Note: the PDK is modified. The flow below ran on ASAP7 with modified .lib files, in which the cells' delays, pin capacitances and power were randomly rescaled. The results are therefore not those of the original ASAP7. The other PDK files (.lef, .gds, wire RC) are unchanged.

File: src/rtl/mem_stage.sv
// ============================================================================
// Module   : mem_stage
// Purpose  : Memory-access stage: load/store over req/ack, stack pointer, write-back.
// Revision : 1.0
// ============================================================================
`default_nettype none

module mem_stage #(
  parameter int                DATA_W  = 8,
  parameter logic [DATA_W-1:0] SP_INIT = 'hFF
) (
  input  logic              clk,
  input  logic              rst,
  input  logic              in_valid,
  output logic              in_ready,
  input  logic              flush,
  input  logic [DATA_W-1:0] ex_addr,
  input  logic [DATA_W-1:0] ex_data,
  input  logic [3:0]        ex_flags,
  input  logic [2:0]        ex_wb_addr,
  input  logic              ex_mem_read,
  input  logic              ex_mem_write,
  input  logic              ex_reg_write,
  input  logic              ex_sp_en,
  input  logic              ex_sp_op,
  output logic              mem_req,
  output logic              mem_we,
  output logic [DATA_W-1:0] mem_addr,
  output logic [DATA_W-1:0] mem_wdata,
  input  logic [DATA_W-1:0] mem_rdata,
  input  logic              mem_ack,
  output logic [DATA_W-1:0] sp_out,
  output logic              wb_valid,
  output logic [DATA_W-1:0] wb_data,
  output logic [2:0]        wb_addr,
  output logic              wb_reg_write,
  output logic [3:0]        wb_flags
);

  localparam logic [DATA_W-1:0] SP_STEP = 1;

  typedef enum logic [0:0] {
    IDLE = 1'b0,
    WAIT = 1'b1
  } state_t;

  state_t            state_q, state_d;
  logic              mem_req_q, mem_req_d;
  logic              mem_we_q, mem_we_d;
  logic [DATA_W-1:0] mem_addr_q, mem_addr_d;
  logic [DATA_W-1:0] mem_wdata_q, mem_wdata_d;
  logic [DATA_W-1:0] sp_q, sp_d;
  logic              wb_valid_q, wb_valid_d;
  logic [DATA_W-1:0] wb_data_q, wb_data_d;
  logic [2:0]        wb_addr_q, wb_addr_d;
  logic              wb_reg_write_q, wb_reg_write_d;
  logic [3:0]        wb_flags_q, wb_flags_d;
  // Instruction fields held while the memory access is outstanding
  logic              pend_read_q, pend_read_d;
  logic              pend_reg_write_q, pend_reg_write_d;
  logic [2:0]        pend_wb_addr_q, pend_wb_addr_d;
  logic [3:0]        pend_flags_q, pend_flags_d;
  logic              pend_sp_en_q, pend_sp_en_d;
  logic              pend_sp_op_q, pend_sp_op_d;

  logic accept;
  logic is_mem;

  always_comb begin
    accept           = in_valid && (state_q == IDLE) && !flush;
    is_mem           = ex_mem_read || ex_mem_write;
    state_d          = state_q;
    mem_req_d        = mem_req_q;
    mem_we_d         = mem_we_q;
    mem_addr_d       = mem_addr_q;
    mem_wdata_d      = mem_wdata_q;
    sp_d             = sp_q;
    wb_valid_d       = 1'b0;
    wb_data_d        = wb_data_q;
    wb_addr_d        = wb_addr_q;
    wb_reg_write_d   = wb_reg_write_q;
    wb_flags_d       = wb_flags_q;
    pend_read_d      = pend_read_q;
    pend_reg_write_d = pend_reg_write_q;
    pend_wb_addr_d   = pend_wb_addr_q;
    pend_flags_d     = pend_flags_q;
    pend_sp_en_d     = pend_sp_en_q;
    pend_sp_op_d     = pend_sp_op_q;

    case (state_q)
      IDLE: begin
        if (accept && is_mem) begin
          state_d          = WAIT;
          mem_req_d        = 1'b1;
          mem_we_d         = ex_mem_write;
          mem_addr_d       = ex_addr;
          mem_wdata_d      = ex_data;
          pend_read_d      = ex_mem_read && !ex_mem_write;
          pend_reg_write_d = ex_reg_write;
          pend_wb_addr_d   = ex_wb_addr;
          pend_flags_d     = ex_flags;
          pend_sp_en_d     = ex_sp_en;
          pend_sp_op_d     = ex_sp_op;
        end else if (accept) begin
          wb_valid_d     = 1'b1;
          wb_data_d      = ex_data;
          wb_addr_d      = ex_wb_addr;
          wb_reg_write_d = ex_reg_write;
          wb_flags_d     = ex_flags;
          if (ex_sp_en) begin
            sp_d = ex_sp_op ? sp_q + SP_STEP : sp_q - SP_STEP;
          end
        end
      end
      WAIT: begin
        // Flush is deliberately not looked at here: a started access always completes
        if (mem_ack) begin
          state_d        = IDLE;
          mem_req_d      = 1'b0;
          wb_valid_d     = 1'b1;
          wb_data_d      = pend_read_q ? mem_rdata : mem_wdata_q;
          wb_addr_d      = pend_wb_addr_q;
          wb_reg_write_d = pend_reg_write_q;
          wb_flags_d     = pend_flags_q;
          if (pend_sp_en_q) begin
            sp_d = pend_sp_op_q ? sp_q + SP_STEP : sp_q - SP_STEP;
          end
        end
      end
      default: state_d = IDLE;
    endcase
  end

  always_ff @(posedge clk) begin
    if (rst) begin
      state_q          <= IDLE;
      mem_req_q        <= 1'b0;
      mem_we_q         <= 1'b0;
      mem_addr_q       <= '0;
      mem_wdata_q      <= '0;
      sp_q             <= SP_INIT;
      wb_valid_q       <= 1'b0;
      wb_data_q        <= '0;
      wb_addr_q        <= '0;
      wb_reg_write_q   <= 1'b0;
      wb_flags_q       <= '0;
      pend_read_q      <= 1'b0;
      pend_reg_write_q <= 1'b0;
      pend_wb_addr_q   <= '0;
      pend_flags_q     <= '0;
      pend_sp_en_q     <= 1'b0;
      pend_sp_op_q     <= 1'b0;
    end else begin
      state_q          <= state_d;
      mem_req_q        <= mem_req_d;
      mem_we_q         <= mem_we_d;
      mem_addr_q       <= mem_addr_d;
      mem_wdata_q      <= mem_wdata_d;
      sp_q             <= sp_d;
      wb_valid_q       <= wb_valid_d;
      wb_data_q        <= wb_data_d;
      wb_addr_q        <= wb_addr_d;
      wb_reg_write_q   <= wb_reg_write_d;
      wb_flags_q       <= wb_flags_d;
      pend_read_q      <= pend_read_d;
      pend_reg_write_q <= pend_reg_write_d;
      pend_wb_addr_q   <= pend_wb_addr_d;
      pend_flags_q     <= pend_flags_d;
      pend_sp_en_q     <= pend_sp_en_d;
      pend_sp_op_q     <= pend_sp_op_d;
    end
  end

  assign in_ready     = (state_q == IDLE);
  assign mem_req      = mem_req_q;
  assign mem_we       = mem_we_q;
  assign mem_addr     = mem_addr_q;
  assign mem_wdata    = mem_wdata_q;
  assign sp_out       = sp_q;
  assign wb_valid     = wb_valid_q;
  assign wb_data      = wb_data_q;
  assign wb_addr      = wb_addr_q;
  assign wb_reg_write = wb_reg_write_q;
  assign wb_flags     = wb_flags_q;

endmodule

`default_nettype wire

File: config.mk
export PLATFORM = asap7
export DESIGN_NAME = mem_stage
export DESIGN_NICKNAME = d
export VERILOG_FILES = /design/src/rtl/mem_stage.sv
export SDC_FILE = /design/constraint.sdc
export NUM_CORES = 1
export LEC_CHECK = 0
export BC_NLDM_LIB_FILES = /design/modified/asap7sc7p5t_AO_RVT_FF_nldm_211120.lib /design/modified/asap7sc7p5t_INVBUF_RVT_FF_nldm_220122.lib /design/modified/asap7sc7p5t_OA_RVT_FF_nldm_211120.lib /design/modified/asap7sc7p5t_SIMPLE_RVT_FF_nldm_211120.lib /design/modified/asap7sc7p5t_SEQ_RVT_FF_nldm_220123.lib
export BUFFER_PORTS_ARGS = -buffer_cell BUFx2_ASAP7_75t_R
export CORE_MARGIN = 1
export CORE_UTILIZATION = 45
export CORNER = BC
export DETAILED_ROUTE_END_ITERATION = 12
export PLACE_DENSITY_LB_ADDON = 0.2
export SLEW_MARGIN = 0
export SYNTH_ARGS = -nofsm -noshare
export SYNTH_HDL_FRONTEND = slang
export SYNTH_SLANG_ARGS = --single-unit
File: constraint.sdc
# times in ps, capacitances in fF
create_clock -name clk -period 428 [get_ports clk]
set_input_delay 0 -clock clk [delete_from_list [all_inputs] [get_ports clk]]
set_output_delay 0 -clock clk [all_outputs]
set_load 1 [all_outputs]
File: asap7_excerpts/config.mk
# Excerpt of asap7/config.mk
# A value set with ?= is a default, which the design's own settings replace.
export DONT_USE_CELLS          = *x1p*_ASAP7* *xp*_ASAP7*
export DONT_USE_CELLS          += SDF* ICG*
export IO_PLACER_H             ?= M4
export IO_PLACER_V             ?= M5
export PLACE_DENSITY ?= 0.60
export MIN_ROUTING_LAYER       ?= M2
export MIN_CLK_ROUTING_LAYER   ?= M4
export MAX_ROUTING_LAYER       ?= M7
File: asap7_excerpts/tech.lef
# Excerpt of asap7/lef/asap7_tech_1x_201209.lef
LAYER M2
  TYPE ROUTING ;
  DIRECTION HORIZONTAL ;
  WIDTH 0.018 ;
  PITCH 0.045 0.036 ;
END M2
LAYER M3
  TYPE ROUTING ;
  DIRECTION VERTICAL ;
  PITCH 0.036 ;
  WIDTH 0.018 ;
END M3
LAYER M4
  TYPE ROUTING ;
  DIRECTION HORIZONTAL ;
  PITCH 0.048 ;
  WIDTH 0.024 ;
END M4
LAYER M5
  TYPE ROUTING ;
  DIRECTION VERTICAL ;
  PITCH 0.048 ;
  WIDTH 0.024 ;
END M5
LAYER M6
  TYPE ROUTING ;
  DIRECTION HORIZONTAL ;
  PITCH 0.064 ;
  WIDTH 0.032 ;
END M6
LAYER M7
  TYPE ROUTING ;
  DIRECTION VERTICAL ;
  PITCH 0.064 ;
  WIDTH 0.032 ;
  TYPE ROUTING ;
  DIRECTION VERTICAL ;
END M7
# Excerpt of asap7/lef/asap7sc7p5t_28_R_1x_220121a.lef
SITE asap7sc7p5t
  CLASS CORE ;
  SIZE 0.054 BY 0.270 ;
END asap7sc7p5t
File: asap7_excerpts/setRC.tcl
# Excerpt of asap7/setRC.tcl
# kohm/um and fF/um, for estimates until the routed wires are extracted.
set_layer_rc -layer M2 -resistance 4.62311E-02 -capacitance 1.84542E-01
set_layer_rc -layer M3 -resistance 3.63251E-02 -capacitance 1.53955E-01
set_layer_rc -layer M4 -resistance 2.03083E-02 -capacitance 1.89434E-01
set_layer_rc -layer M5 -resistance 1.93005E-02 -capacitance 1.71593E-01
set_layer_rc -layer M6 -resistance 1.18619E-02 -capacitance 1.76146E-01
set_layer_rc -layer M7 -resistance 1.25311E-02 -capacitance 1.47030E-01
set_wire_rc -signal -resistance 3.23151E-02 -capacitance 1.73323E-01
set_wire_rc -clock -resistance 5.13971E-02 -capacitance 1.44549E-01
File: asap7_excerpts/modified/cells.lib
/* modified .lib: these are not the original PDK's values */
/* An excerpt, not the whole library; the values are the modified ones that the flow read. It holds,
   for a selection of cell families, the type with the most total area after synthesis (run 1). It
   also covers part of the worst setup path after layout (run 1). Delay tables are given for some
   arcs of that path, cut to the rows and columns near its slews and loads. Of an arc's conditions,
   only those that set its delay on the path are kept. Further tables are examples, with their first
   few index points only. Units and nominal conditions, the same in each file, are given once. Other
   cells, attributes and tables are omitted. */
/* /design/modified/asap7sc7p5t_AO_RVT_FF_nldm_211120.lib (modified) */
library (asap7sc7p5t_AO_RVT_FF_nldm_211120) {
  delay_model : table_lookup;
  capacitive_load_unit (1,ff);
  leakage_power_unit : "1pW";
  time_unit : "1ps";
  voltage_unit : "1V";
  nom_voltage : 0.77;
  lu_table_template (delay_template_7x7_x1) {
    variable_1 : input_net_transition;
    variable_2 : total_output_net_capacitance;
  }
  cell (AO21x1_ASAP7_75t_R) {
    area : 0.08748;
    leakage_power () {
      value : 61.5113;
    }
    pin (Y) {
      direction : output;
      function : "(A1 * A2) + (B)";
      timing () {
        related_pin : "A1";
        timing_sense : positive_unate;
        timing_type : combinational;
        cell_rise (delay_template_7x7_x1) {
          index_1 ("5, 10, 20");
          index_2 ("0.72, 1.44, 2.88");
          values ( \
            "12.5516, 14.8671, 19.0145", \
            "13.4453, 15.7646, 19.9065", \
            "14.925, 17.2868, 21.4727" \
          );
        }
      }
    }
    pin (A1) {
      direction : input;
      capacitance : 0.496006;
    }
    pin (A2) {
      direction : input;
      capacitance : 0.507338;
    }
    pin (B) {
      direction : input;
      capacitance : 0.50757;
    }
  }
}
/* /design/modified/asap7sc7p5t_INVBUF_RVT_FF_nldm_220122.lib (modified) */
library (asap7sc7p5t_INVBUF_RVT_FF_nldm_211120) {
  lu_table_template (delay_template_7x7_x1) {
    variable_1 : input_net_transition;
    variable_2 : total_output_net_capacitance;
  }
  cell (BUFx2_ASAP7_75t_R) {
    area : 0.0729;
    leakage_power () {
      value : 56.5361;
    }
    pin (Y) {
      direction : output;
      function : "A";
    }
    pin (A) {
      direction : input;
      capacitance : 0.398159;
    }
  }
  cell (BUFx3_ASAP7_75t_R) {
    area : 0.08748;
    pin (Y) {
      direction : output;
      function : "A";
      timing () {
        related_pin : "A";
        timing_sense : positive_unate;
        timing_type : combinational;
        cell_fall (delay_template_7x7_x1) {
          index_1 ("40, 80");
          index_2 ("11.52, 23.04, 46.08");
          values ( \
            "28.1515, 36.4559, 52.7407", \
            "34.4137, 42.7819, 59.1041" \
          );
        }
      }
    }
    pin (A) {
      direction : input;
      capacitance : 0.478524;
    }
  }
  cell (INVx1_ASAP7_75t_R) {
    area : 0.04374;
    leakage_power () {
      value : 32.9424;
    }
    pin (Y) {
      direction : output;
      function : "!A";
      timing () {
        related_pin : "A";
        timing_sense : negative_unate;
        timing_type : combinational;
        cell_rise (delay_template_7x7_x1) {
          index_1 ("5, 10, 20");
          index_2 ("0.72, 1.44");
          values ( \
            "6.58952, 9.09509", \
            "8.46473, 11.2287", \
            "11.1185, 14.7899" \
          );
        }
      }
    }
    pin (A) {
      direction : input;
      capacitance : 0.629019;
    }
  }
}
/* /design/modified/asap7sc7p5t_OA_RVT_FF_nldm_211120.lib (modified) */
library (asap7sc7p5t_OA_RVT_FF_nldm_211120) {
  lu_table_template (delay_template_7x7_x1) {
    variable_1 : input_net_transition;
    variable_2 : total_output_net_capacitance;
  }
  power_lut_template (power_template_7x7_x1) {
    variable_1 : input_transition_time;
    variable_2 : total_output_net_capacitance;
  }
  cell (OA211x2_ASAP7_75t_R) {
    area : 0.11664;
    leakage_power () {
      value : 62.6259;
    }
    pin (Y) {
      direction : output;
      function : "(A1 * B * C) + (A2 * B * C)";
      internal_power () {
        related_pin : "C";
        when : "(!A1 * A2 * B)";
        rise_power (power_template_7x7_x1) {
          index_1 ("5, 10");
          index_2 ("1.44, 2.88");
          values ( \
            "0.273314, 0.280459", \
            "0.27078, 0.277683" \
          );
        }
      }
    }
    pin (A1) {
      direction : input;
      capacitance : 0.422109;
    }
    pin (A2) {
      direction : input;
      capacitance : 0.444927;
    }
    pin (B) {
      direction : input;
      capacitance : 0.340873;
    }
    pin (C) {
      direction : input;
      capacitance : 0.348864;
    }
  }
  cell (OAI21x1_ASAP7_75t_R) {
    area : 0.11664;
    pin (Y) {
      direction : output;
      function : "(!A1 * !A2) + (!B)";
      timing () {
        related_pin : "B";
        timing_sense : negative_unate;
        timing_type : combinational;
        when : "(!A1 * A2)";
        cell_fall (delay_template_7x7_x1) {
          index_1 ("5, 10, 20");
          index_2 ("5.76, 11.52");
          values ( \
            "21.0643, 35.5606", \
            "22.8865, 37.3906", \
            "26.6959, 41.1415" \
          );
        }
      }
    }
    pin (A1) {
      direction : input;
      capacitance : 0.966584;
    }
    pin (A2) {
      direction : input;
      capacitance : 0.841558;
    }
    pin (B) {
      direction : input;
      capacitance : 1.07553;
    }
  }
}
/* /design/modified/asap7sc7p5t_SIMPLE_RVT_FF_nldm_211120.lib (modified) */
library (asap7sc7p5t_SIMPLE_RVT_FF_nldm_250407) {
  lu_table_template (delay_template_7x7) {
    variable_1 : input_net_transition;
    variable_2 : total_output_net_capacitance;
  }
  power_lut_template (power_template_7x7) {
    variable_1 : input_transition_time;
    variable_2 : total_output_net_capacitance;
  }
  cell (AND2x2_ASAP7_75t_R) {
    area : 0.08748;
    cell_leakage_power : 59.4032;
    leakage_power () {
      value : 59.4032;
    }
    pin (Y) {
      direction : output;
      function : "(A * B)";
    }
    pin (A) {
      direction : input;
      capacitance : 0.412835;
    }
    pin (B) {
      direction : input;
      capacitance : 0.421218;
    }
  }
  cell (AND3x4_ASAP7_75t_R) {
    area : 0.20412;
    pin (Y) {
      direction : output;
      function : "(A * B * C)";
      timing () {
        related_pin : "A";
        timing_sense : positive_unate;
        timing_type : combinational;
        cell_rise (delay_template_7x7) {
          index_1 ("80, 160");
          index_2 ("2.88, 5.76, 11.52");
          values ( \
            "47.5596, 51.9594, 59.1646", \
            "57.1232, 61.7363, 69.0541" \
          );
        }
      }
    }
    pin (A) {
      direction : input;
      capacitance : 0.79224;
    }
    pin (B) {
      direction : input;
      capacitance : 0.759718;
    }
    pin (C) {
      direction : input;
      capacitance : 0.785619;
    }
  }
  cell (NAND2x1_ASAP7_75t_R) {
    area : 0.08748;
    cell_leakage_power : 42.3532;
    leakage_power () {
      value : 42.3532;
    }
    pin (Y) {
      direction : output;
      function : "(!A) + (!B)";
      timing () {
        related_pin : "B";
        timing_sense : negative_unate;
        timing_type : combinational;
        cell_rise (delay_template_7x7) {
          index_1 ("40, 80");
          index_2 ("0.72, 1.44, 2.88");
          values ( \
            "17.8618, 22.7666, 30.5505", \
            "24.4545, 30.9127, 41.1168" \
          );
        }
      }
      internal_power () {
        related_pin : "B";
        rise_power (power_template_7x7) {
          index_1 ("5, 10, 20");
          index_2 ("0.72, 1.44, 2.88");
          values ( \
            "0.481725, 0.526681, 0.567815", \
            "0.439362, 0.478366, 0.523733", \
            "0.424385, 0.447719, 0.479023" \
          );
        }
      }
    }
    pin (A) {
      direction : input;
      capacitance : 0.744496;
    }
    pin (B) {
      direction : input;
      capacitance : 0.745579;
    }
  }
  cell (NOR2x1_ASAP7_75t_R) {
    area : 0.08748;
    cell_leakage_power : 36.2396;
    leakage_power () {
      value : 36.2396;
    }
    pin (Y) {
      direction : output;
      function : "(!A * !B)";
      timing () {
        related_pin : "A";
        timing_sense : negative_unate;
        timing_type : combinational;
        cell_rise (delay_template_7x7) {
          index_1 ("5, 10, 20");
          index_2 ("0.72, 1.44, 2.88");
          values ( \
            "7.2763, 9.30214, 13.2644", \
            "8.58328, 10.6738, 14.6559", \
            "10.2671, 12.7595, 17.1843" \
          );
        }
      }
    }
    pin (A) {
      direction : input;
      capacitance : 0.904235;
    }
    pin (B) {
      direction : input;
      capacitance : 0.916478;
    }
  }
  cell (OR3x1_ASAP7_75t_R) {
    area : 0.08748;
    cell_leakage_power : 69.8944;
    leakage_power () {
      value : 69.8944;
    }
    pin (Y) {
      direction : output;
      function : "(A) + (B) + (C)";
      timing () {
        related_pin : "A";
        timing_sense : positive_unate;
        timing_type : combinational;
        cell_rise (delay_template_7x7) {
          index_1 ("5, 10, 20");
          index_2 ("0.72, 1.44, 2.88");
          values ( \
            "11.5832, 13.9967, 18.5203", \
            "13.215, 15.6315, 20.1638", \
            "15.4438, 17.8951, 22.4895" \
          );
        }
      }
    }
    pin (A) {
      direction : input;
      capacitance : 0.47066;
    }
    pin (B) {
      direction : input;
      capacitance : 0.441495;
    }
    pin (C) {
      direction : input;
      capacitance : 0.465313;
    }
  }
  cell (XNOR2x2_ASAP7_75t_R) {
    area : 0.16038;
    cell_leakage_power : 80.2698;
    leakage_power () {
      value : 80.2698;
    }
    pin (Y) {
      direction : output;
      function : "(A * B) + (!A * !B)";
      timing () {
        related_pin : "A";
        timing_sense : non_unate;
        timing_type : combinational;
        cell_rise (delay_template_7x7) {
          index_1 ("5, 10");
          index_2 ("1.44, 2.88");
          values ( \
            "18.4544, 20.4724", \
            "19.4827, 21.5055" \
          );
        }
      }
    }
    pin (A) {
      direction : input;
      capacitance : 0.865792;
    }
    pin (B) {
      direction : input;
      capacitance : 0.811472;
    }
  }
}
/* /design/modified/asap7sc7p5t_SEQ_RVT_FF_nldm_220123.lib (modified) */
library (asap7sc7p5t_SEQ_RVT_FF_nldm_220123) {
  lu_table_template (delay_template_7x7) {
    variable_1 : input_net_transition;
    variable_2 : total_output_net_capacitance;
  }
  power_lut_template (passive_power_template_7x1) {
    variable_1 : input_transition_time;
  }
  cell (DFFHQNx1_ASAP7_75t_R) {
    area : 0.2916;
    leakage_power () {
      value : 81.3769;
    }
    pin (QN) {
      direction : output;
      function : "IQN";
      timing () {
        related_pin : "CLK";
        timing_sense : non_unate;
        timing_type : rising_edge;
        cell_rise (delay_template_7x7) {
          index_1 ("20, 40");
          index_2 ("11.52, 23.04");
          values ( \
            "69.5934, 99.0855", \
            "73.1909, 102.687" \
          );
        }
      }
    }
    pin (CLK) {
      direction : input;
      capacitance : 0.339307;
      internal_power () {
        when : "(!D * !QN)";
        fall_power (passive_power_template_7x1) {
          index_1 ("5, 10");
          values ( \
            "0.927021, 0.919538" \
          );
        }
      }
    }
    pin (D) {
      direction : input;
      capacitance : 0.403878;
    }
    ff (IQN,IQNN) {
      clocked_on : "CLK";
      next_state : "!D";
    }
  }
}
# results with the modified .lib
# ---- Word level (Yosys, flattened, before mapping)
# Index checks and enable logic that the tools add are counted.
dict set report op_classes {
  n_addsub 2
  eq_ne 6
  muxes 35
  n_bitwise 1
  reduce_logical 11
}
# cell count
set op_table {}
lappend op_table {{8-bit 2-to-1 mux} 11}
lappend op_table {{8-bit one-hot mux with 2 select lines} 2}
lappend op_table {{4-bit 2-to-1 mux} 3}
lappend op_table {{1-bit 2-to-1 mux} 10}
lappend op_table {{3-bit 2-to-1 mux} 3}
lappend op_table {{8-bit by 1-bit adder with 8-bit output (second input constant)} 1}
lappend op_table {{2-bit by 1-bit != test with 1-bit output (second input constant)} 4}
lappend op_table {{1-bit one-hot mux with 2 select lines} 4}
lappend op_table {{4-bit one-hot mux with 2 select lines} 1}
lappend op_table {{8-bit by 1-bit subtractor with 8-bit output (second input constant)} 1}
lappend op_table {{3-bit one-hot mux with 2 select lines} 1}
lappend op_table {{5-bit AND reduction} 1}
lappend op_table {{1-bit logical AND} 4}
lappend op_table {{2-bit != test (second input constant)} 2}
lappend op_table {{2-bit AND reduction} 2}
lappend op_table {{3-bit AND reduction} 1}
lappend op_table {{1-bit zero test} 2}
lappend op_table {{1-bit logical OR} 1}
lappend op_table {{1-bit NOT} 1}
dict set report word_totals {
  reg_bits 55
  input_bits 41
  wordCells 72
}

# ---- Logic depth before layout (Yosys ltp)
# Gate-level depths: netlist (run 1).
dict set report depth {
  depth_word 6
  depth_mapped 8
  mapped_depth_nobuf 6
}

# ---- Worst setup path before layout (run 1)
# OpenSTA, ideal clock, no wires.
dict set report synth_path {
  kind {register to register}
  startpoint {register state_q}
  endpoint {register wb_data_q[4] (netlist: wb_data[4])}
  setup_ps 14.7
  t_arrival_ps 184.8
  slack_ps 228.5
  path_stages_with_launch 8
  n_path_buf 2
  period_less_slack_ps 199.5
  path_cell_list {DFFHQNx1 -> BUFx12f -> AND4x2 -> OR2x6 -> BUFx6f -> OA211x2 -> AO21x1 -> AND2x4}
}
dict set report synth_between {
  elab_chain_cells 6
  word_cells_on_any_way 9
}
# item line_no
set synth_rtl {}
lappend synth_rtl {{start: declaration} 47} ;# state_t state_q, state_d;
lappend synth_rtl {{start signal: assignment} 154} ;# state_q <= state_d;
lappend synth_rtl {{1-bit NOT (no line)} --}
lappend synth_rtl {{1-bit logical AND (2 in series)} 70} ;# accept = in_valid && (state_q == IDLE) && !flush;
lappend synth_rtl {{1-bit logical AND} 92} ;# if (accept && is_mem) begin
lappend synth_rtl {{2-bit != test (no line)} --}
lappend synth_rtl {{3-bit AND reduction (no line)} --}
lappend synth_rtl {{end signal: assignment} 161} ;# wb_data_q <= wb_data_d;
lappend synth_rtl {{end: declaration} 54} ;# logic [DATA_W-1:0] wb_data_q, wb_data_d;
# Parallel ways exist; a longest one is shown, timed or not.
# A chain may end at the register's enable or synchronous reset.

# ---- Worst setup path after layout (run 1)
dict set report layout_path {
  startpoint {register state_q}
  endpoint {register pend_wb_addr_q[2]}
}
dict set report layout_between {
  elab_chain_cells 5
}
# item line_no
set layout_rtl {}
lappend layout_rtl {{1-bit NOT (no line) *} --}
lappend layout_rtl {{1-bit logical AND (2 in series)} 70}
lappend layout_rtl {{1-bit logical AND} 92}
lappend layout_rtl {{2-bit AND reduction (no line) *} --}
lappend layout_rtl {{end signal: assignment} 167} ;# pend_wb_addr_q <= pend_wb_addr_d;
lappend layout_rtl {{end: declaration} 61} ;# logic [2:0] pend_wb_addr_q, pend_wb_addr_d;
# Mark *: on every way between the ends. The rest lies on a longest branch, timed or not.

# ---- Use of the excerpt's cells after synthesis (run 1)
# cell_type count total_area_um2
set synth_cell_usage {}
lappend synth_cell_usage {DFFHQNx1 55 16.038}
lappend synth_cell_usage {OA211x2 42 4.899}
lappend synth_cell_usage {NAND2x1 45 3.937}
lappend synth_cell_usage {BUFx2 39 2.843}
lappend synth_cell_usage {AO21x1 28 2.449}
lappend synth_cell_usage {AND2x2 25 2.187}
lappend synth_cell_usage {INVx1 49 2.143}
lappend synth_cell_usage {OR3x1 16 1.400}
lappend synth_cell_usage {XNOR2x2 7 1.123}
lappend synth_cell_usage {OAI21x1 4 0.467}
lappend synth_cell_usage {BUFx3 5 0.437}
lappend synth_cell_usage {NOR2x1 3 0.262}
lappend synth_cell_usage {AND3x4 1 0.204}
lappend synth_cell_usage {{types not in the excerpt (18)} 31 4.287}
lappend synth_cell_usage {{all cells} 350 42.676}

# ---- Cell delays on the worst setup path of the routed design (run 1)
# Extracted parasitics: loads include the wires, and delays are computed at the effective capacitance, not at the whole load.
dict set report layout_launch {
  kind {register to register}
  launch_clk_at_ps 34.0
}
# cell_type pins edges input_wire_delay_ps in_slew_ps load_fF cell_delay_ps t_out_ps
set layout_path_arcs {}
lappend layout_path_arcs {DFFHQNx1 {CLK -> QN} {rise -> rise} 0.0 24.9 13.94 76.0 110.0}
lappend layout_path_arcs {AND3x4 {A -> Y} {rise -> rise} 1.2 89.1 3.73 49.9 161.1}
lappend layout_path_arcs {OAI21x1 {B -> Y} {rise -> fall} 0.2 19.5 11.33 39.8 201.1}
lappend layout_path_arcs {BUFx3 {A -> Y} {fall -> fall} 0.9 71.7 28.62 40.1 242.1}
lappend layout_path_arcs {NAND2x1 {B -> Y} {fall -> rise} 9.7 59.8 0.52 19.5 271.3}
lappend layout_path_arcs {OA211x2 {B -> Y} {rise -> rise} 0.0 21.0 0.45 26.9 298.3}
dict set report layout_capture {
  t_arrival_ps 298.3
  required_time_ps 454.0
  slack_ps 155.7
}

# results with the modified .lib
==> run metrics, run 1 <==
status=finished, final reports clean; Overall Global Routing Usage=7.59%; Post-Route WL=839 µm; Pint=0.383 mW; Finished Layout Cells=530; clk root buf=BUFx2; pin count of the biggest net entering global routing=40; clock buffer depth=2; main combinational cell family by area after synthesis=simple AND/OR/NAND/NOR gates; routability congestion estimate=0.534; Reg2Reg Setup Slack=156 ps; Final #Nets=500; Sequential Power Share=57.5%; Synth cell types=31; crit end category=register; Slew @ Worst Pin=180 ps; yosys warns=1; leakage=22.8 nW; DR DRC count=0; # IOs=85; Die Ht=11.7 µm; Max VDD drop=2.23 mV; FF-to-FF path depth=5; Hold Path Depth=5; top post-synthesis cells by area=DFFHQNx1 38%, OA211x2 11%, NAND2x1 9.2%; Post-Syn Area=42.7 µm²; PwrDens=8920 mW/mm²; synthesized area per cell=0.122 µm²; Critical R2R Capture=pend_wb_addr_q[2]; worst setup path class=reg -> reg; RSZ-0062 raised after global routing=false; Slew Limit Fails=0; TritonCTS Buffers=5; FMAX=3670 MHz; n_diodes=0; H-Tree Depth=2; WL per Instance=1.58 µm; drt first-iter violations=103; Comb power frac=23.1%; Die ar.=138 µm²; number of global-route vias before repair=3187; CP Launch Type=register; Worst-path clk slew=25 ps; simple-gate area share of the yosys netlist=25.0%; Period minus WS final=272 ps; endpoints failing setup=0; Switching Share=18.2%; critical path required time=454 ps; Placed Cells=460; worst skew pair latency=34 ps; Post-synth top cells=55 x DFFHQNx1, 49 x INVx1, 45 x NAND2x1; Sink Count=55; layout cell share with drive strength beyond 1=54.3%; fin area=52.5 µm²; Yosys top cell by area=DFFHQNx1; CTS-repair resized insts=0; Die Wd=11.7 µm; drt pass-1 iters=3; Final Hold Viols=0; Synth Register Bits=55; compound-cell area share of the yosys netlist=20.6%; Placeable Area=91.3 µm²; net switching power=0.0852 mW; async set-reset flop share out of synthesis=0%; DR vias=3182; number of vias per cell=6.00; TritonCTS clock tree=done; Placed Area=47.3 µm²; Initial Util=46.7%; Final ANT Viol Nets=0; fin crit share=63.6%; Seq/Total Area, Yosys=37.6%; max-cap violation count=0; clk_skew=2.37 ps; Hold/Removal Path Class=in -> reg; Area Overhead vs Synth=23.1%; first-pass GRT wire length=1360 µm; clock network power share=19.4%; worst-path fanout max=39; gr ovfl total=0; setup TNS=0 ps; adder-cell share of the synthesized area=0%; max_slew headroom=43.7%; min-delay src=ex_mem_read; top-area cell type share of the netlist area=37.6%; RR Startpoint=state_q; CP Data Arrival Time=298 ps; Syn Nets=391; xor/xnor share of the synthesized area=2.63%; # port buffers=84; Most used DFF post-synth=DFFHQNx1; dpl hpwl=587 µm; row count=35; most frequent cell after synthesis=DFFHQNx1; Hold Path End=mem_we; Gate Count Post-Synth=350
==> layout by cell type, fill, tap and decap left out, types with 3 or more instances in the layout <==
cell type  Yosys  layout
INVx1         49      49
OR3x1         16      16
NOR2x1         3       3
AO21x1        28      28
BUFx2         39     151
XNOR2x2        7       7
DFFHQNx1      55      55
AND2x4        11      11
OAI21x1        4       4
NAND2x1       45      45
OA211x2       42      42
AND2x2        25      25
==> worst max-delay path by stage <==
| stage | endpoint | from | slack, ps | depth (start not counted) |
|---|---|---|---|---|
| floorplan | wb_data[4] | state_q | 228 | 7 |
| global placement | pend_flags_q[2] | state_q | 163 | 5 |
| detailed placement | pend_flags_q[2] | state_q | 159 | 5 |
| CTS | pend_flags_q[3] | state_q | 160 | 5 |
| global route | mem_addr[5] | state_q | 146 | 5 |
| finish | pend_wb_addr_q[2] | state_q | 156 | 5 |
==> flip-flops by register name, summed over array words and instances, names as in the netlist, 3 cells and up <==
register        flops
mem_addr            8
mem_wdata           8
sp_out              8
wb_data             8
pend_flags_q        4
wb_flags            4
pend_wb_addr_q      3
wb_addr             3
==> worst max-delay path, cell delays in order (launching register included) <==
cell and delay, ps:
DFFHQNx1 76, AND3x4 50, OAI21x1 40, BUFx3 40, NAND2x1 20, OA211x2 27
==> cell families after synthesis <==
kind of cell	Yosys count
and+or+nand+nor	110
buffers and inverters	97
AOI/OAI and AO/OA	81
DFF	55
xor gates and xnor gates	7
==> layer usage <==
| layer | vias up | track usage (%) | wire (µm) |
|---|---|---|---|
| M1 | 1329 | - | - |
| M2 | 1641 | 15.5 | 315 |
| M3 | 158 | 15.7 | 400 |
| M4 | 54 | 2.92 | 75 |
| M5 | 0 | 2.87 | 49 |
| M6 | 0 | 0 | 0 |
| M7 | - | 0 | 0 |
==> power groups by stage <==
| stage | clock, mW | combinational, mW | sequential [mW] |
|---|---|---|---|
| after floorplan | 0 | 0.0785 | 0.277 |
| after global placement | 0 | 0.0914 | 0.279 |
| after detailed placement | 0 | 0.0921 | 0.279 |
| after CTS | 0.0916 | 0.108 | 0.269 |
| after global routing | 0.0967 | 0.113 | 0.270 |
| final | 0.0911 | 0.108 | 0.269 |
==> per-stage QoR <==
stage          power [mW]  setup WS [ps]  hold slack, ps  utilization, %
2_1_floorplan       0.356            228            6.79               -
3_3_place_gp        0.371            163            12.0            51.8
3_5_place_dp        0.371            159            12.2            51.8
4_1_cts             0.469            160           0.223            57.4
5_1_grt             0.480            146            4.41            57.5
6_report            0.469            156            4.90            57.5
==> repair_timing <==
item / CTS / global route
hold buffers: 61 / 1
endpoints found under the setup margin: 0 / 0
hold endpoints to repair: 31 / 1
setup buffers: 0 / 0
==> area by class of cell <==
| class | count | area [µm²] |
|---|---|---|
| Timing Repair Buffer | 148 | 10.8 |
| Inverter | 51 | 2.35 |
| Sequential cell | 55 | 16.0 |
| Clock buffer | 6 | 0.539 |
| Clock inverter | 2 | 0.146 |
| Tap cell | 70 | 2.04 |
| Multi-Input combinational cell | 198 | 20.6 |
| Fill cell | 508 | 38.8 |
Power figures use the tool's default switching activity.
==> inputs of run 2 (changes only) <==
- clock period: 428 -> 260 ps (I/O delays scaled with it)
# results with the modified .lib
==> run 2 against run 1 <==
Effect of this change: final cell count decreased by 0.38%; routed wire length up 0.60%; setup slack worse by 120 ps; sequential power rose by 65%; maximum frequency grew 21%; clock power increased by 95%; power is 71% higher; design area is 0.31% higher; combinational power up 66%; critical path type unchanged; critical endpoint is now mem_addr[5].
==> run metrics, run 2 (synthesis results as in run 1) <==
setup TNS=0 ps (unchanged); critical path required time=287 ps (was 454 ps); clk_skew=2.30 ps (was 2.37 ps); Initial Util=46.7% (unchanged); fin crit share=86.2% (was 63.6%); clock buffer depth=2 (unchanged); TritonCTS Buffers=5 (unchanged); H-Tree Depth=2 (unchanged); most frequent cells in the layout=148 x BUFx2, 55 x DFFHQNx1, 49 x INVx1 (was 151 x BUFx2, 55 x DFFHQNx1, 49 x INVx1); number of global-route vias before repair=3176 (was 3187); PwrDens=15200 mW/mm² (was 8920 mW/mm²); pin count of the biggest net entering global routing=43 (was 40); Placeable Area=91.3 µm² (unchanged); Overall Global Routing Usage=7.53% (was 7.59%); gr ovfl total=0 (unchanged); Critical Path Max Stage Delay=61 ps (was 76 ps); # IOs=85 (unchanged); number of vias per cell=6.11 (was 6.00); worst skew pair latency=33 ps (was 34 ps); routability congestion estimate=0.533 (was 0.534); crit-path cells=AND3x4 -> OAI21x1 -> BUFx6f -> NAND2x1 -> OA211x2 (was AND3x4 -> OAI21x1 -> BUFx3 -> NAND2x1 -> OA211x2); row count=35 (unchanged); Post-Route WL=844 µm (was 839 µm); commonest non-fill, non-tap cell in the layout=BUFx2 (unchanged); Die ar.=138 µm² (unchanged); Slowest-stage cell, CP=DFFHQNx1 (unchanged); Max VDD drop=4.13 mV (was 2.23 mV); DR vias=3227 (was 3182); FMAX=4460 MHz (was 3670 MHz); TritonCTS clock tree=done (unchanged); CP Data Arrival Time=251 ps (was 298 ps); Worst-path clk slew=23 ps (was 25 ps); Finished Layout Cells=528 (was 530); dpl hpwl=579 µm (was 587 µm); Slew Limit Fails=0 (unchanged); CTS-repair resized insts=0 (unchanged); n_diodes=0 (unchanged); # port buffers=84 (unchanged); DR DRC count=0 (unchanged); drt first-iter violations=56 (was 103); Tot Pwr=0.799 mW (was 0.469 mW); drt pass-1 iters=3 (unchanged); WL per Instance=1.60 µm (was 1.58 µm); crit end category=register (unchanged); Area Overhead vs Synth=23.5% (was 23.1%); Final #Nets=499 (was 500); RSZ-0062 raised after global routing=false (unchanged); status=finished, final reports clean (unchanged); Die Ht=11.7 µm (unchanged); Placed Cells=462 (was 460); endpoints failing setup=0 (unchanged); Period minus WS final=224 ps (was 272 ps); Hold/Removal Path Class=in -> reg (unchanged); Final ANT Viol Nets=0 (unchanged); Slew @ Worst Pin=84.3 ps (was 180 ps); leakage=23.1 nW (was 22.8 nW); worst setup path class=reg -> reg (unchanged); Sink Count=55 (unchanged); Die Wd=11.7 µm (unchanged); layout cell share with drive strength beyond 1=54.1% (was 54.3%); Final Hold Viols=0 (unchanged); max_slew headroom=73.7% (was 43.7%); worst-path fanout max=30 (was 39); first-pass GRT wire length=1370 µm (was 1360 µm); CP Launch Type=register (unchanged); clk root buf=BUFx2 (unchanged); max-cap violation count=0 (unchanged)
run 2: cell count changes in the layout (fill, tap and decap cells not counted):
| cell | before | now |
|---|---|---|
| INVx4 | 1 | 0 |
| INVx2 | 2 | 1 |
| BUFx12 | 0 | 1 |
| BUFx2 | 151 | 148 |
| BUFx6f | 0 | 2 |
run 2: final timing paths:
path              startpoint      endpoint  slack, ps  depth (start not counted)
setup / recovery     state_q   mem_addr[5]         36                          5
setup reg to reg     state_q   mem_addr[5]         36                          5
hold reg to reg      mem_req       mem_req         49                          2
hold / removal    ex_data[4]  mem_wdata[4]          1                          3
run 2: worst max-delay path, delay by kind of cell (launching register included):
| family | cells | cell delay (ps) |
|---|---|---|
| AO/OA/AOI/OAI | 2 | 61 |
| buffers and inverters | 1 | 26 |
| AND/OR/NAND/NOR | 2 | 60 |
| flip-flops | 1 | 61 |
run 2: final cells by class:
type | count | area, µm²
sequential | 55 | 16.0
fill | 526 | 38.7
inverter | 51 | 2.35
multi-input combinational | 198 | 20.6
clock buffer | 7 | 0.773
tap | 70 | 2.04
timing repair buffer | 147 | 10.9
run 2: metal layers:
metal	vias to the layer above	wire length, µm	global-route usage (%)
M1	1326	-	-
M7	-	0	0
M5	0	48	2.60
M3	157	404	15.6
M2	1691	321	15.6
M6	0	0	0
M4	53	71	2.89
run 2: power breakdown:
group / internal [mW] / switching (mW) / leakage (nW)
Clock: 0.105 / 0.0735 / 0.389
Combinational: 0.127 / 0.0516 / 18.0
Sequential: 0.432 / 0.0106 / 4.68
run 2: repair_timing:
action                    CTS  global route
hold endpoints to repair   31             4
setup buffers               0             0
hold buffers               55             4
run 2: metrics by stage:
stage | setup WS [ps] | instance area [µm²] | util (%) | hold WS, ps
global route | 28.2 | 52.7 | 57.7 | 0.705
floorplan | 60.5 | 42.7 | - | 6.79
detailed placement | 36.0 | 47.6 | 52.1 | 12.2
global placement | 38.1 | 47.6 | 52.1 | 11.6
CTS | 38.9 | 52.4 | 57.4 | 0.0201
finish | 35.8 | 52.7 | 57.7 | 1.16
==> inputs of run 3 (changes only) <==
==> constraint.sdc (replaced) <==
# times in ps, capacitances in fF
create_clock -name clk -period 260 [get_ports clk]
set_input_delay 26 -clock clk [delete_from_list [all_inputs] [get_ports clk]]
set_output_delay 26 -clock clk [all_outputs]
set_load 1 [all_outputs]
# results with the modified .lib
==> run 3 against run 2 <==
Effect of this change: routed wire length decreased by 5.7%; via count shrank 6.9%; combinational power decreased by 15%; first-iteration DRC count is 8.9% higher; die area did not move; utilization shrank 4.6 points; design area decreased by 8.0%; clock power about the same; global-route usage fell by 0.50 points; sequential share of layout area rose by 2.7 points; register-to-register slack is essentially flat; clock skew down 0.23 ps; critical path type unchanged; critical endpoint unchanged.
==> run metrics, run 3 (synthesis results as in run 1) <==
FMAX=4460 MHz (about the same); Pint=0.642 mW (was 0.664 mW); row count=35 (unchanged); Critical Path End=mem_addr[5] (unchanged); Placed Area=47.6 µm² (unchanged); CP Launch Type=register (unchanged); Switching Share=17.0% (about the same); Placed Cells=462 (unchanged); layout cell share with drive strength beyond 1=47.5% (was 54.1%); gr ovfl total=0 (unchanged); Final #Nets=441 (was 499); endpoints failing setup=0 (unchanged); Max VDD drop=4.07 mV (was 4.13 mV); Initial Util=46.7% (unchanged); Final Hold Viols=0 (unchanged); drt pass-1 iters=2 (was 3); routed wl M3=359 µm (was 404 µm); Finished Layout Cells=470 (was 528); critical path launch point=state_q (unchanged); clock network power share=23.0% (was 22.3%); # IOs=85 (unchanged); clk root buf=BUFx2 (unchanged); WL per Instance=1.69 µm (was 1.60 µm); DR WL M4=71 µm (unchanged); Die Ht=11.7 µm (unchanged); status=finished, final reports clean (unchanged); clock buffer depth=2 (unchanged); H-Tree Depth=2 (unchanged); max-cap violation count=0 (unchanged); Sequential Power Share=57.2% (was 55.4%); number of vias per cell=6.39 (was 6.11); routability congestion estimate=0.533 (unchanged); Post-Route WL=796 µm (was 844 µm); Sink Count=55 (unchanged); Period minus WS final=224 ps (about the same); dpl ws=36.0 ps (unchanged); n_diodes=0 (unchanged); Final Util=53.1% (was 57.7%); number of global-route vias before repair=2918 (was 3176); PwrDens=16000 mW/mm² (was 15200 mW/mm²); post-route setup slack=35.6 ps (was 35.8 ps); drt first-iter violations=61 (was 56); clk_skew=2.06 ps (was 2.30 ps); Placeable Area=91.3 µm² (unchanged); Die ar.=138 µm² (unchanged); first-pass GRT wire length=1270 µm (was 1370 µm); RSZ-0062 raised after global routing=false (unchanged); DR DRC count=0 (unchanged); dpl hpwl=579 µm (unchanged); Overall Global Routing Usage=7.03% (was 7.53%); TritonCTS clock tree=done (unchanged); # port buffers=84 (unchanged); Area Overhead vs Synth=13.6% (was 23.5%); Die Wd=11.7 µm (unchanged); pin count of the biggest net entering global routing=43 (unchanged); Reg2Reg Setup Slack=36 ps (about the same); fin area=48.5 µm² (was 52.7 µm²); Final ANT Viol Nets=0 (unchanged); Worst-path clk slew=24 ps (was 23 ps); RR Startpoint=state_q (unchanged); most frequent cells in the layout=90 x BUFx2, 55 x DFFHQNx1, 49 x INVx1 (was 148 x BUFx2, 55 x DFFHQNx1, 49 x INVx1); Comb power frac=19.8% (was 22.4%); setup TNS=0 ps (unchanged); # Post-CTS Setup Buffers=0 (unchanged); worst setup path class=reg -> reg (unchanged); DR vias=3003 (was 3227); FF-to-FF path depth=5 (unchanged); fin crit share=86.3% (was 86.2%); net switching power=0.131 mW (was 0.136 mW); TritonCTS Buffers=5 (unchanged); max_slew headroom=74.9% (was 73.7%); fill count=513 (was 526); Critical R2R Capture=mem_addr[5] (unchanged); Slew @ Worst Pin=80.5 ps (was 84.3 ps); M2 WL=310 µm (was 321 µm); worst-path fanout max=30 (unchanged); crit end category=register (unchanged); worst skew pair latency=33 ps (about the same); critical path required time=287 ps (about the same); commonest non-fill, non-tap cell in the layout=BUFx2 (unchanged); leakage=21.4 nW (was 23.1 nW); Hold/Removal Path Class=in -> reg (unchanged); Slew Limit Fails=0 (unchanged); CP Data Arrival Time=251 ps (about the same)
-- run 3: cell types whose count changed in the layout (fill, tap and decap cells not counted), sizes merged --
cell / delta
BUF: -58
-- run 3: how the worst min path moves through the flow --
stage / startpoint / end / slack [ps] / cells after the start
2_1_floorplan: ex_mem_write / mem_we / 33 / 2
3_3_place_gp: rst / mem_we / 38 / 2
3_5_place_dp: rst / mem_we / 38 / 2
4_1_cts: rst / mem_we / 10 / 3
5_1_grt: rst / mem_we / 9 / 3
6_report: rst / mem_we / 10 / 3
-- run 3: power by group through the flow --
stage	clock, mW	combinational, mW	sequential [mW]
2_1_floorplan	0	0.129	0.456
3_3_place_gp	0	0.152	0.459
3_5_place_dp	0	0.153	0.459
4_1_cts	0.179	0.154	0.443
5_1_grt	0.186	0.160	0.444
6_report	0.178	0.153	0.442
-- run 3: final cells by class --
type	count	area, µm²	area share (%)
well taps	70	2.04	4.21
repair buffers	89	6.66	13.7
multi-input cells	198	20.6	42.5
inverters	51	2.35	4.84
flip-flops and latches	55	16.0	33.1
clock buffers	7	0.773	1.59
-- run 3: what timing repair did --
item,in CTS,in global routing
endpoints found under the hold margin,1,0
hold buffers,1,0
resized for setup,0,0
setup endpoints to repair,0,0
-- run 3: per-layer routing --
metal	up-vias	track usage, %	share of wire, %
M1	1210	-	-
M2	1588	14.8	39
M3	150	13.6	45
M4	55	3.16	8.9
M5	0	3.00	6.8
M6	0	0	0
M7	-	0	0
-- run 3: through the flow --
step | power [mW] | hold WS, ps
floorplan | 0.585 | 32.8
global placement | 0.611 | 37.6
detailed placement | 0.612 | 38.2
CTS | 0.775 | 9.97
global route | 0.789 | 9.18
finish | 0.773 | 10.1
-- run 3: worst max-delay path, stage by stage, from the launching register on --
cell	delay, ps
DFFHQNx1	61
AND3x4	44
OAI21x1	35
BUFx6f	27
NAND2x1	15
OA211x2	26
